**config.mk**
```make
export PLATFORM = asap7
export DESIGN_NAME = p2s_sched
export DESIGN_NICKNAME = d
export VERILOG_FILES = /design/src/rtl/p2s_sched.sv
export SDC_FILE = /design/constraint.sdc
export NUM_CORES = 1
export LEC_CHECK = 0
export ABC_AREA = 1
export BUFFER_PORTS_ARGS = -buffer_cell BUFx2_ASAP7_75t_R
export CORE_AREA = 1.5 1.5 24.4 24.6
export CORNER = BC
export DETAILED_ROUTE_END_ITERATION = 10
export DIE_AREA = 0 0 25.9 26.1
export GPL_TIMING_DRIVEN = 0
export PLACE_DENSITY_LB_ADDON = 0.1
export SLEW_MARGIN = 10
export SYNTH_ARGS = -nofsm -noshare
export SYNTH_HDL_FRONTEND = slang
export SYNTH_SLANG_ARGS = --single-unit
export TNS_END_PERCENT = 20
```
**constraint.sdc**
```tcl
# times in ps, capacitances in fF
create_clock -name clk -period 280 [get_ports clk]
set_input_delay 28 -clock clk [delete_from_list [all_inputs] [get_ports clk]]
set_output_delay 28 -clock clk [all_outputs]
set_load 2 [all_outputs]
```
**src/rtl/p2s_sched.sv**
```systemverilog
// p2s_sched
//   Round-robin scheduler and sequencer in front of a shared parallel-to-serial
//   converter. Two sources offer DWI-bit words; one word at a time is granted,
//   loaded into the serializer with p2s_wen, then stepped out with p2s_ren as
//   NBEAT = DWI/DWO narrow beats on a valid/ready stream. Each beat carries
//   the index of its source, and the final beat of a word is marked.
//
// Ports
//   clk, rst                  rising-edge clock, synchronous active-high reset
//   reqN_valid/data/ready     source N word offer / word / accepted this cycle
//   p2s_wen, p2s_ren, p2s_din serializer load strobe, shift strobe, load data
//   p2s_dout                  serializer current low beat
//   out_valid/data/last/src   beat stream (data = p2s_dout), last beat, source
//   out_ready                 downstream accepts the beat
//   busy                      a word is in flight
module p2s_sched #(
  parameter int DWI = 224,
  parameter int DWO = 32
) (
  input  logic           clk,
  input  logic           rst,
  input  logic           req0_valid,
  input  logic [DWI-1:0] req0_data,
  output logic           req0_ready,
  input  logic           req1_valid,
  input  logic [DWI-1:0] req1_data,
  output logic           req1_ready,
  output logic           p2s_wen,
  output logic           p2s_ren,
  output logic [DWI-1:0] p2s_din,
  input  logic [DWO-1:0] p2s_dout,
  output logic           out_valid,
  output logic [DWO-1:0] out_data,
  output logic           out_last,
  output logic           out_src,
  input  logic           out_ready,
  output logic           busy
);

  localparam int NBEAT = DWI / DWO;
  localparam int CW    = (NBEAT > 1) ? $clog2(NBEAT) : 1;

  if ((DWI % DWO) != 0 || NBEAT < 2) begin : g_bad_param
    $error("p2s_sched: DWI must be a multiple of DWO with at least two beats");
  end

  typedef enum logic {
    IDLE = 1'b0,
    SEND = 1'b1
  } state_t;

  state_t          state_q, state_d;
  logic [CW-1:0]   cnt_q, cnt_d;
  logic            src_q, src_d;
  logic            last_grant_q, last_grant_d;

  logic            hs;
  logic            last_beat;
  logic            gw;
  logic            grant_any;
  logic            grant_sel;

  always_comb begin
    busy      = (state_q == SEND);
    last_beat = busy && (cnt_q == CW'(NBEAT - 1));
    hs        = busy && out_ready;

    out_valid = busy;
    out_last  = last_beat;
    out_src   = busy ? src_q : 1'b0;
    out_data  = busy ? p2s_dout : '0;

    // A new word may be granted when idle, or exactly when the final beat
    // of the current word is taken, which gives bubble-free back-to-back words.
    gw        = !busy || (hs && last_beat);
    grant_any = req0_valid || req1_valid;
    if (req0_valid && req1_valid) begin
      grant_sel = ~last_grant_q;
    end else begin
      grant_sel = req1_valid;
    end

    req0_ready = gw && grant_any && !grant_sel;
    req1_ready = gw && grant_any &&  grant_sel;
    p2s_wen    = gw && grant_any;
    p2s_din    = p2s_wen ? (grant_sel ? req1_data : req0_data) : '0;
    // Never shift on the last beat: that cycle is either a reload or idle.
    p2s_ren    = hs && !last_beat;

    state_d      = state_q;
    cnt_d        = cnt_q;
    src_d        = src_q;
    last_grant_d = last_grant_q;
    if (p2s_wen) begin
      state_d      = SEND;
      cnt_d        = '0;
      src_d        = grant_sel;
      last_grant_d = grant_sel;
    end else if (p2s_ren) begin
      cnt_d = cnt_q + CW'(1);
    end else if (hs && last_beat) begin
      state_d = IDLE;
    end
  end

  // ---- control registers ----
  always_ff @(posedge clk) begin
    if (rst) begin
      state_q      <= IDLE;
      cnt_q        <= '0;
      src_q        <= 1'b0;
      last_grant_q <= 1'b1;
    end else begin
      state_q      <= state_d;
      cnt_q        <= cnt_d;
      src_q        <= src_d;
      last_grant_q <= last_grant_d;
    end
  end

endmodule

```
==> run summary, run 1 <==
GLOBAL ROUTE
---------------------------------------------------------------------------------
Maximum number of pins on one net before global-route repair .......           12
Via count of the first global-routing pass .........................        10906
Global-route wire length before repair .............................      7.61 mm
GR Overflow Total ..................................................            0
Global-route usage over all layers .................................        9.46%

PWR
---------------------------------------------------------------------------------
Leakage dissipation ................................................      95.1 nW
Worst supply voltage drop on vdd ...................................      1.53 mV
Final Total Pwr ....................................................       932 uW
Power Density ......................................................  6760 mW/mm2

SYNTHESIS
---------------------------------------------------------------------------------
Net Count, Synth ...................................................         1337
Synthesized flop and latch total ...................................            6
Post-synthesis cell area ...........................................     77.0 um2
Cells after Synth ..................................................          852
Sequential share of the synthesized area ...........................        2.27%
Count of synthesis-stage warnings from yosys .......................            1
Library cells used by synthesis ....................................           19
Syn_area_per_cell ..................................................   0.0904 um2

DETAILED ROUTING
---------------------------------------------------------------------------------
Final routed DRC violation total ...................................            0
Detailed-routing iteration count for the pre-antenna-repair pass ...            4
Starting DRT DRC Count .............................................           83
Wire per inst ......................................................      3.18 um
Post-DR vias/cell ..................................................         6.40
Total routed wirelength ............................................      5.66 mm
Via count ..........................................................        11384
Antenna viol nets, final ...........................................            0

PLACE
---------------------------------------------------------------------------------
Placed Cells .......................................................         1769
Instance area after placement ......................................      136 um2
Final RePlAce weighted congestion ..................................        0.608
Placement Setup Slack ..............................................      17.8 ps
Total of buffers placed on input and output ports ..................          747
Post-detailed-placement half-perimeter wirelength ..................      4.99 mm

FINAL LAYOUT
---------------------------------------------------------------------------------
Fraction of layout cells with a size suffix above 1 ................        69.9%
Fill cell instance count of the final layout .......................         2720
Final cell count without fillers ...................................         1780
Utilization after layout ...........................................        26.3%
Design area ........................................................      138 um2
Layout overhead on the synthesized area ............................        79.0%
Diodes inserted ....................................................            0
Count of nets after finishing ......................................         2097

CLOCK NETWORK
---------------------------------------------------------------------------------
Max clock buf depth ................................................            2
TritonCTS clock tree ...............................................        built
Maximum level of the CTS H-tree ....................................            1
Clock slew seen by the registers of the worst setup and hold paths .         8 ps
Number of CTS-inserted buffers .....................................            3
Number of sinks on the clock net ...................................            6
Clock latency at the later pin of the worst-skew pair ..............        32 ps
Root buffer cell ................................................... BUFx8_ASAP7_75t_R

SETUP PATH
---------------------------------------------------------------------------------
Kind of end point of the critical path ............................. primary output
Largest fanout of any net on the critical path .....................           10
Critical path type .................................................      reg2out
Endpoint arrival time on the critical path .........................       241 ps
Worst EP required ..................................................       252 ps
Critical Path Source Type ..........................................     register

RUN STATUS
---------------------------------------------------------------------------------
Status ............................................................. finished, final reports clean

STA
---------------------------------------------------------------------------------
Hold violation count in the final report ...........................            0
Final Skew .........................................................     0.944 ps
RSZ-0062 raised after global routing ...............................        false
Slew HR ............................................................        83.9%
Final number of max-transition violations ..........................            0
Min cycle time layout ..............................................       269 ps
Min setup slack post-route .........................................      10.8 ps
Number of setup violations in the final report .....................            0
Minimum hold slack .................................................      6.99 ps
Total negative slack ...............................................         0 ps
Slew of the pin with the lowest slew margin ........................      51.6 ps
Fmax achieved ......................................................     3.71 GHz
Final worst-path cycle share .......................................        96.1%

DIE
---------------------------------------------------------------------------------
Width of the chip ..................................................      25.9 um
Initial Utilization ................................................        14.7%
Core Footprint .....................................................      524 um2
Die outline height .................................................      26.1 um
Io pins ............................................................          749
Die outline area ...................................................      676 um2
Row Count ..........................................................           85

RUN
---------------------------------------------------------------------------------
Number of maximum-capacitance violations ...........................            0

MIN PATH
---------------------------------------------------------------------------------
Class of the tightest hold or removal check ........................       in2reg

==> critical path, stage by stage, from the launching register on <==
cell	delay [ps]
DFFHQNx1_ASAP7_75t_R	40
INVx1_ASAP7_75t_R	13
NAND2x2_ASAP7_75t_R	14
AND2x2_ASAP7_75t_R	22
INVx3_ASAP7_75t_R	14
BUFx3_ASAP7_75t_R	22
BUFx2_ASAP7_75t_R	27
AO21x1_ASAP7_75t_R	22
AND2x2_ASAP7_75t_R	16
BUFx2_ASAP7_75t_R	15
==> cell type report <==
| cell class | instances | area, um2 | area share [%] |
|---|---|---|---|
| plain buffers | 101 | 8.75 | 6.34 |
| well taps | 170 | 4.96 | 3.59 |
| repair buffers | 754 | 55.2 | 40.0 |
| clock buffers | 3 | 0.525 | 0.381 |
| multi-input cells | 736 | 66.2 | 48.0 |
| inverters | 10 | 0.510 | 0.370 |
| flip-flops and latches | 6 | 1.76 | 1.28 |
==> final timing paths <==
kind	start	depth (start not counted)	endpoint	slack, ps
setup / recovery	last_grant_q$_SDFFE_PP1P_	9	p2s_din[193]	11
hold / removal	rst	2	src_q$_SDFFE_PP0P_	7
setup reg to reg	busy$_SDFFE_PP0P_	7	last_grant_q$_SDFFE_PP1P_	105
hold reg to reg	last_grant_q$_SDFFE_PP1P_	1	last_grant_q$_SDFFE_PP1P_	35
==> cells by family (layout without fill, tap and decap cells) <==
group	Yosys count	after routing	share of synthesized area [%]
AND/OR/NAND/NOR	500	501	58.6
AO/OA/AOI/OAI	232	232	26.6
buffers and inverters	111	868	11.9
flip-flops	6	6	2.27
XOR/XNOR	3	3	0.625
==> cells in the final DEF, fill, tap and decap left out, types with 3 or more instances in the layout <==
cell                  synthesis  layout
BUFx2_ASAP7_75t_R            82     827
AND2x2_ASAP7_75t_R          237     237
AND3x1_ASAP7_75t_R          225     225
AO21x1_ASAP7_75t_R          225     225
AND2x4_ASAP7_75t_R           20      20
BUFx6f_ASAP7_75t_R           15      17
NOR2x1_ASAP7_75t_R            9      10
BUFx3_ASAP7_75t_R             3       9
INVx1_ASAP7_75t_R             8       7
NAND2x1_ASAP7_75t_R           5       5
DFFHQNx1_ASAP7_75t_R          6       5
AOI21x1_ASAP7_75t_R           4       4
OAI21x1_ASAP7_75t_R           3       3
XOR2x2_ASAP7_75t_R            3       3
BUFx8_ASAP7_75t_R             0       3
==> synthesized netlist by cell type <==
library cell	number	area [um2]
AND2x2_ASAP7_75t_R	237	20.7
AND3x1_ASAP7_75t_R	225	19.7
AO21x1_ASAP7_75t_R	225	19.7
BUFx2_ASAP7_75t_R	82	5.98
AND2x4_ASAP7_75t_R	20	2.92
BUFx6f_ASAP7_75t_R	15	2.19
NOR2x1_ASAP7_75t_R	9	0.787
INVx1_ASAP7_75t_R	8	0.350
DFFHQNx1_ASAP7_75t_R	6	1.75
NAND2x1_ASAP7_75t_R	5	0.437
AOI21x1_ASAP7_75t_R	4	0.467
BUFx3_ASAP7_75t_R	3	0.262
OAI21x1_ASAP7_75t_R	3	0.350
XOR2x2_ASAP7_75t_R	3	0.481
NAND2x2_ASAP7_75t_R	2	0.292
NOR2x2_ASAP7_75t_R	2	0.292
BUFx12f_ASAP7_75t_R	1	0.262
INVx2_ASAP7_75t_R	1	0.0583
INVx3_ASAP7_75t_R	1	0.0729
==> sequential cells by signal, summed over array words and instances (netlist names) <==
| signal | count |
|---|---|
| cnt_q | 3 |
| last_grant_q | 1 |
| busy | 1 |
| src_q | 1 |
==> layer usage <==
layer / routed length, um / vias up / global-route usage [%] / part of all wire [%]
M2: 1870 / 5438 / 17.4 / 33
M6: 0 / 0 / 0 / 0
M3: 2050 / 1101 / 15.4 / 36
M1: - / 4419 / - / -
M7: 0 / - / 0 / 0
M4: 987 / 422 / 7.79 / 17
M5: 765 / 4 / 6.98 / 14
==> report_power, final <==
part | switching, mW | total [mW] | leakage (nW) | internal (mW)
Combinational | 0.360 | 0.833 | 93.7 | 0.472
Clock | 0.0151 | 0.0633 | 0.457 | 0.0482
Sequential | 0.00144 | 0.0359 | 0.982 | 0.0345
Total | 0.377 | 0.932 | 95.1 | 0.555
==> what timing repair did <==
action	4_1_cts	5_1_grt
gates cloned	1	1
setup endpoints to repair	159	73
gates resized for setup	2	6
setup buffers	4	2
pin swaps	2	2
hold buffers	0	0
(Power assumes the default switching activity.)
==> run 2, diff against run 1 <==
- BUFFER_PORTS_ARGS: -buffer_cell BUFx2_ASAP7_75t_R -> not set
- CORE_AREA: 1.5 1.5 24.4 24.6 -> 1.5 1.5 23.9 24.1
- DIE_AREA: 0 0 25.9 26.1 -> 0 0 25.4 25.6
- DONT_BUFFER_PORTS: not set -> 1
==> run summary, run 2 (synthesis gave the netlist of run 1 again) <==
RUN STATUS
----------------------------------------------------------------------------------
Status .............................................................. finished, final reports clean

STA
----------------------------------------------------------------------------------
Fmax achieved .......................................................     3.76 GHz
Min cycle time layout ...............................................       266 ps
Min setup slack post-route ..........................................      14.1 ps
Slew of the pin with the lowest slew margin .........................      41.8 ps
Total negative slack ................................................         0 ps
Number of setup violations in the final report ......................            0
Slew HR .............................................................        87.0%
RSZ-0062 raised after global routing ................................        false
Final number of max-transition violations ...........................            0
Final Skew ..........................................................     0.537 ps
Hold violation count in the final report ............................            0
Final worst-path cycle share ........................................        94.9%

CLOCK NETWORK
----------------------------------------------------------------------------------
Number of sinks on the clock net ....................................            6
Number of CTS-inserted buffers ......................................            3
Max clock buf depth .................................................            2
TritonCTS clock tree ................................................        built
Clock slew seen by the registers of the worst setup and hold paths ..         7 ps
Maximum level of the CTS H-tree .....................................            1
Root buffer cell .................................................... BUFx8_ASAP7_75t_R
Clock latency at the later pin of the worst-skew pair ...............        31 ps

PWR
----------------------------------------------------------------------------------
NetSw ...............................................................       304 uW
Final Total Pwr .....................................................       658 uW
Power Density .......................................................  7930 mW/mm2
Worst supply voltage drop on vdd ....................................      2.28 mV
Sequential power share ..............................................         5.5%
Leakage dissipation .................................................      60.6 nW
Switching power as a share of total power ...........................        46.3%
Internal power of the cells .........................................       353 uW
Clock power frac ....................................................         9.4%
Power share of the combinational group ..............................        85.1%

FINAL LAYOUT
----------------------------------------------------------------------------------
Highest-count cells in the layout ignoring fill and taps ............ AND2x2_ASAP7_75t_R, AND3x1_ASAP7_75t_R, AO21x1_ASAP7_75t_R, BUFx2_ASAP7_75t_R, AND2x4_ASAP7_75t_R
Design area .........................................................     82.9 um2
Flip-flop count of the largest register, all copies and words added .            3
Most common cell after layout, fill and taps aside .................. AND2x2_ASAP7_75t_R
Fraction of layout cells with a size suffix above 1 .................        43.7%
Register with the most flip-flops ...................................        cnt_q
Final cell count without fillers ....................................         1026
Count of nets after finishing .......................................         1347
Layout overhead on the synthesized area .............................        7.61%
Diodes inserted .....................................................            0

DIE
----------------------------------------------------------------------------------
Core Footprint ......................................................      501 um2
Die outline area ....................................................      650 um2
Initial Utilization .................................................        15.4%
Row Count ...........................................................           83
Die outline height ..................................................      25.6 um
Io pins .............................................................          749
Width of the chip ...................................................      25.4 um

DETAILED ROUTING
----------------------------------------------------------------------------------
Antenna viol nets, final ............................................            0
Via count ...........................................................         8247
Final routed DRC violation total ....................................            0
Routed M4 length ....................................................       896 um
Starting DRT DRC Count ..............................................           97
Wire length on M3 ...................................................      1.69 mm
Routed M2 length ....................................................      1.48 mm
Total routed wirelength .............................................      4.76 mm
Detailed-routing iteration count for the pre-antenna-repair pass ....            4
Post-DR vias/cell ...................................................         8.04
Wire per inst .......................................................      4.64 um

PLACE
----------------------------------------------------------------------------------
Final RePlAce weighted congestion ...................................        0.606
Placement Setup Slack ...............................................      32.2 ps
Placed Cells ........................................................         1018
Total of buffers placed on input and output ports ...................            0
Instance area after placement .......................................     81.9 um2
Post-detailed-placement half-perimeter wirelength ...................      4.25 mm

MIN PATH
----------------------------------------------------------------------------------
Worst Hold End ...................................................... src_q$_SDFFE_PP0P_
Class of the tightest hold or removal check .........................       in2reg
Hold Path Origin ....................................................          rst
Worst hold path depth ...............................................            2

SETUP PATH
----------------------------------------------------------------------------------
Slack of the worst reg-to-reg path ..................................        94 ps
Worst EP required ...................................................       252 ps
Endpoint arrival time on the critical path ..........................       238 ps
Kind of end point of the critical path .............................. primary output
Critical Path Source Type ...........................................     register
Critical R2R Launch ................................................. busy$_SDFFE_PP0P_
Critical path type ..................................................      reg2out
Largest fanout of any net on the critical path ......................           10
Path depth of the worst reg2reg path ................................            8
Capture point of the worst reg-to-reg path .......................... last_grant_q$_SDFFE_PP1P_

GLOBAL ROUTE
----------------------------------------------------------------------------------
Maximum number of pins on one net before global-route repair ........           12
GR Overflow Total ...................................................            0
Global-route wire length before repair ..............................      6.14 mm
Via count of the first global-routing pass ..........................         7862
Global-route usage over all layers ..................................        8.02%

RUN
----------------------------------------------------------------------------------
Number of maximum-capacitance violations ............................            0

run 2: cell types whose count changed in the layout (fill, tap and decap cells not counted), sizes merged:
cell  delta
BUF    -749
NOR2     -1
run 2: worst max path at each step:
stage / startpoint / end / cells past startpoint
floorplan: busy$_SDFFE_PP0P_ / p2s_din[170] / 8
global placement: busy$_SDFFE_PP0P_ / p2s_din[163] / 8
detailed placement: busy$_SDFFE_PP0P_ / p2s_din[151] / 8
CTS: busy$_SDFFE_PP0P_ / p2s_din[151] / 9
global route: busy$_SDFFE_PP0P_ / p2s_din[163] / 9
finish: busy$_SDFFE_PP0P_ / p2s_din[163] / 9
run 2: through the flow:
stage / hold slack (ps) / util [%]
final: 7.33 / 16.5
after global routing: 8.03 / 16.5
after CTS: 6.41 / 16.5
after detailed placement: 23.8 / 16.3
after global placement: 23.8 / 16.3
after floorplan: 22.7 / -
run 2: final cells by class:
cell class / count / area (um2)
Buffer: 101 / 8.69
Clock buffer: 3 / 0.525
Fill cell: 2231 / 418
Inverter: 10 / 0.481
Multi-Input combinational cell: 735 / 66.1
Sequential cell: 6 / 1.76
Tap cell: 166 / 4.84
Timing Repair Buffer: 5 / 0.481
run 2: power groups by stage:
stage                     Sequential [mW]  Clock [mW]  Combinational [mW]
after floorplan                    0.0368           0               0.492
after global placement             0.0370           0               0.566
after detailed placement           0.0370           0               0.563
after CTS                          0.0363      0.0627               0.567
after global routing               0.0365      0.0643               0.586
final                              0.0364      0.0618               0.559
run 2: what timing repair did:
action,in CTS,in global routing
setup buffers,4,0
resized for setup,0,1
gates cloned,0,0
endpoints found under the setup margin,17,62
hold buffers,1,0
hold endpoints to repair,3,0
pin swaps,1,0
run 2: worst max-delay path, cell delays in order, from the launching register on:
cell and delay [ps]:
DFFHQNx2_ASAP7_75t_R 50, INVx3_ASAP7_75t_R 17, NAND2x2_ASAP7_75t_R 12, NOR2x2_ASAP7_75t_R 14, AOI21x1_ASAP7_75t_R 18, NOR2x2_ASAP7_75t_R 12, BUFx6f_ASAP7_75t_R 17, BUFx12f_ASAP7_75t_R 16
BUFx6f_ASAP7_75t_R 20, AND2x4_ASAP7_75t_R 17
run 2: metal layers:
layer  vias to the layer above  GRT usage [%]
M1                        2918              -
M2                        3822           14.0
M3                        1071           12.9
M4                         434           7.23
M5                           2           6.24
M6                           0              0
M7                           -              0
==> run 3, diff against run 2 <==
--- a/config.mk
+++ b/config.mk
@@ -12,4 +12,5 @@
 export DIE_AREA = 0 0 25.4 25.6
 export DONT_BUFFER_PORTS = 1
+export GPL_ROUTABILITY_DRIVEN = 0
 export GPL_TIMING_DRIVEN = 0
 export PLACE_DENSITY_LB_ADDON = 0.1
==> constraint.sdc (replaced) <==
# times in ps, capacitances in fF
create_clock -name clk -period 280 [get_ports clk]
set_input_delay 70 -clock clk [delete_from_list [all_inputs] [get_ports clk]]
set_output_delay 70 -clock clk [all_outputs]
set_load 2 [all_outputs]
==> run summary, run 3 (synthesis gave the netlist of run 1 again) <==
RUN STATUS
----------------------------------------------------------------------------------
Failing checks ...................................................... negative setup slack
Status .............................................................. complete, but fails checks

DIE
----------------------------------------------------------------------------------
Core Footprint ......................................................      501 um2
Die outline area ....................................................      650 um2
Width of the chip ...................................................      25.4 um
Io pins .............................................................          749
Row Count ...........................................................           83
Initial Utilization .................................................        15.4%
Die outline height ..................................................      25.6 um

STA
----------------------------------------------------------------------------------
Total negative slack ................................................      -673 ps
Final number of max-transition violations ...........................            0
Final Skew ..........................................................     0.552 ps
Min cycle time layout ...............................................       287 ps
Minimum hold slack ..................................................      32.8 ps
Slew HR .............................................................        87.4%
Final worst-path cycle share ........................................         103%
Hold violation count in the final report ............................            0
Fmax achieved .......................................................     3.48 GHz
Number of setup violations in the final report ......................          143
Slew of the pin with the lowest slew margin .........................      40.4 ps
RSZ-0062 raised after global routing ................................         true
Min setup slack post-route ..........................................     -7.17 ps

RUN
----------------------------------------------------------------------------------
Number of maximum-capacitance violations ............................            0

PWR
----------------------------------------------------------------------------------
Power Density .......................................................  7990 mW/mm2
Clock power frac ....................................................         8.9%
NetSw ...............................................................       316 uW
Power share of the combinational group ..............................        86.0%
Internal power of the cells .........................................       383 uW
Sequential power share ..............................................         5.1%
Worst supply voltage drop on vdd ....................................      2.30 mV
Leakage dissipation .................................................      66.7 nW
Final Total Pwr .....................................................       699 uW
Switching power as a share of total power ...........................        45.2%

SETUP PATH
----------------------------------------------------------------------------------
Endpoint arrival time on the critical path ..........................       217 ps
Capturing element of the worst setup path ........................... p2s_din[186]
Largest fanout of any net on the critical path ......................           10
Worst EP required ...................................................       210 ps
Slack of the worst reg-to-reg path ..................................       110 ps
Capture point of the worst reg-to-reg path .......................... last_grant_q$_SDFFE_PP1P_
Launch point of the critical path ................................... cnt_q[2]$_SDFFE_PP0P_
Path depth of the worst reg2reg path ................................            8
Kind of end point of the critical path .............................. primary output
Critical path type ..................................................      reg2out
Critical R2R Launch ................................................. cnt_q[2]$_SDFFE_PP0P_
Critical Path Source Type ...........................................     register

CLOCK NETWORK
----------------------------------------------------------------------------------
Root buffer cell .................................................... BUFx8_ASAP7_75t_R
Number of sinks on the clock net ....................................            6
Max clock buf depth .................................................            2
Maximum level of the CTS H-tree .....................................            1
Quantity of hold-fixing buffers added after cts .....................            0
Clock slew seen by the registers of the worst setup and hold paths ..         7 ps
Number of CTS-inserted buffers ......................................            3
Clock latency at the later pin of the worst-skew pair ...............        31 ps
TritonCTS clock tree ................................................        built

DETAILED ROUTING
----------------------------------------------------------------------------------
Starting DRT DRC Count ..............................................          111
Post-DR vias/cell ...................................................         8.00
Total routed wirelength .............................................      4.78 mm
Routed M4 length ....................................................       882 um
Routed M2 length ....................................................      1.51 mm
Detailed-routing iteration count for the pre-antenna-repair pass ....            4
Via count ...........................................................         8259
Antenna viol nets, final ............................................            0
Wire per inst .......................................................      4.63 um
Wire length on M3 ...................................................      1.70 mm
Final routed DRC violation total ....................................            0

PLACE
----------------------------------------------------------------------------------
Post-detailed-placement half-perimeter wirelength ...................      4.25 mm
Instance area after placement .......................................     81.9 um2
Total of buffers placed on input and output ports ...................            0

FINAL LAYOUT
----------------------------------------------------------------------------------
Count of nets after finishing .......................................         1354
Diodes inserted .....................................................            0
Register with the most flip-flops ...................................        cnt_q
Flip-flop count of the largest register, all copies and words added .            3
Layout overhead on the synthesized area .............................        13.5%
Utilization after layout ............................................        17.5%
Fraction of layout cells with a size suffix above 1 .................        44.5%
Design area .........................................................     87.4 um2
Highest-count cells in the layout ignoring fill and taps ............ AND3x1_ASAP7_75t_R, AO21x1_ASAP7_75t_R, AND2x2_ASAP7_75t_R, AND2x4_ASAP7_75t_R, BUFx2_ASAP7_75t_R

GLOBAL ROUTE
----------------------------------------------------------------------------------
Maximum number of pins on one net before global-route repair ........           12
Global-route wire length before repair ..............................      6.16 mm
GR Overflow Total ...................................................            0
Global-route usage over all layers ..................................        8.05%
Via count of the first global-routing pass ..........................         7945

MIN PATH
----------------------------------------------------------------------------------
Class of the tightest hold or removal check .........................       in2reg

==> run 3: cell count changes in the layout (fill, tap and decap cells not counted), moves of 2 or more <==
cell,previous run,this run
BUFx12f_ASAP7_75t_R,1,7
BUFx4f_ASAP7_75t_R,0,11
INVx1_ASAP7_75t_R,8,6
AND2x2_ASAP7_75t_R,237,203
BUFx3_ASAP7_75t_R,6,37
BUFx6f_ASAP7_75t_R,16,14
AND2x4_ASAP7_75t_R,20,54
BUFx2_ASAP7_75t_R,83,44
==> run 3: final cells by class <==
type                            instances  area [um2]
Tap cell                              166        4.84
Multi-Input combinational cell        735        68.2
Inverter                               10       0.539
Fill cell                            2232         414
Buffer                                101        10.3
Clock buffer                            3       0.525
Sequential cell                         6        1.76
Timing Repair Buffer                   12        1.34
==> run 3: how the worst min path moves through the flow <==
stage	start	end	slack, ps	depth (start not counted)
2_1_floorplan	last_grant_q$_SDFFE_PP1P_	last_grant_q$_SDFFE_PP1P_	34	1
3_3_place_gp	last_grant_q$_SDFFE_PP1P_	last_grant_q$_SDFFE_PP1P_	35	1
3_5_place_dp	last_grant_q$_SDFFE_PP1P_	last_grant_q$_SDFFE_PP1P_	35	1
4_1_cts	rst	src_q$_SDFFE_PP0P_	33	1
5_1_grt	rst	src_q$_SDFFE_PP0P_	33	1
6_report	rst	src_q$_SDFFE_PP0P_	33	1
==> run 3: per-stage QoR <==
| step | instances | worst slack (ps) |
|---|---|---|
| 6_report | 1033 | -7.17 |
| 3_3_place_gp | 1018 | -33.4 |
| 3_5_place_dp | 1018 | -35.0 |
| 4_1_cts | 1031 | -9.66 |
| 2_1_floorplan | 852 | 10.4 |
| 5_1_grt | 1033 | -17.7 |
==> run 3: power by group through the flow <==
stage	clock network (mW)	registers [mW]	logic (mW)
6_report	0.0620	0.0360	0.601
3_3_place_gp	0	0.0370	0.566
2_1_floorplan	0	0.0368	0.492
5_1_grt	0.0643	0.0360	0.627
3_5_place_dp	0	0.0370	0.563
4_1_cts	0.0627	0.0359	0.595
==> run 3: layer usage <==
| metal | track usage, % | part of all wire, % | vias up |
|---|---|---|---|
| M5 | 6.27 | 15 | 4 |
| M1 | - | - | 2932 |
| M4 | 7.22 | 18 | 440 |
| M3 | 13.0 | 36 | 1042 |
| M6 | 0 | 0 | 0 |
| M2 | 14.1 | 31 | 3841 |
| M7 | 0 | 0 | - |
==> run 3: what timing repair did <==
item                                    4_1_cts  5_1_grt
pin swaps                                     3        5
setup buffers                                 9        1
gates resized for setup                      77       26
endpoints found under the setup margin      225      224
gates cloned                                  1        1
==> run 3: critical path: stages (launching register included) <==
cell and delay (ps):
DFFHQNx1_ASAP7_75t_R 42, INVx2_ASAP7_75t_R 11, NAND2x2_ASAP7_75t_R 12, NOR2x2_ASAP7_75t_R 13
AOI21x1_ASAP7_75t_R 17, NOR2x2_ASAP7_75t_R 11, BUFx6f_ASAP7_75t_R 17, BUFx6f_ASAP7_75t_R 18
BUFx6f_ASAP7_75t_R 17, AND2x2_ASAP7_75t_R 18
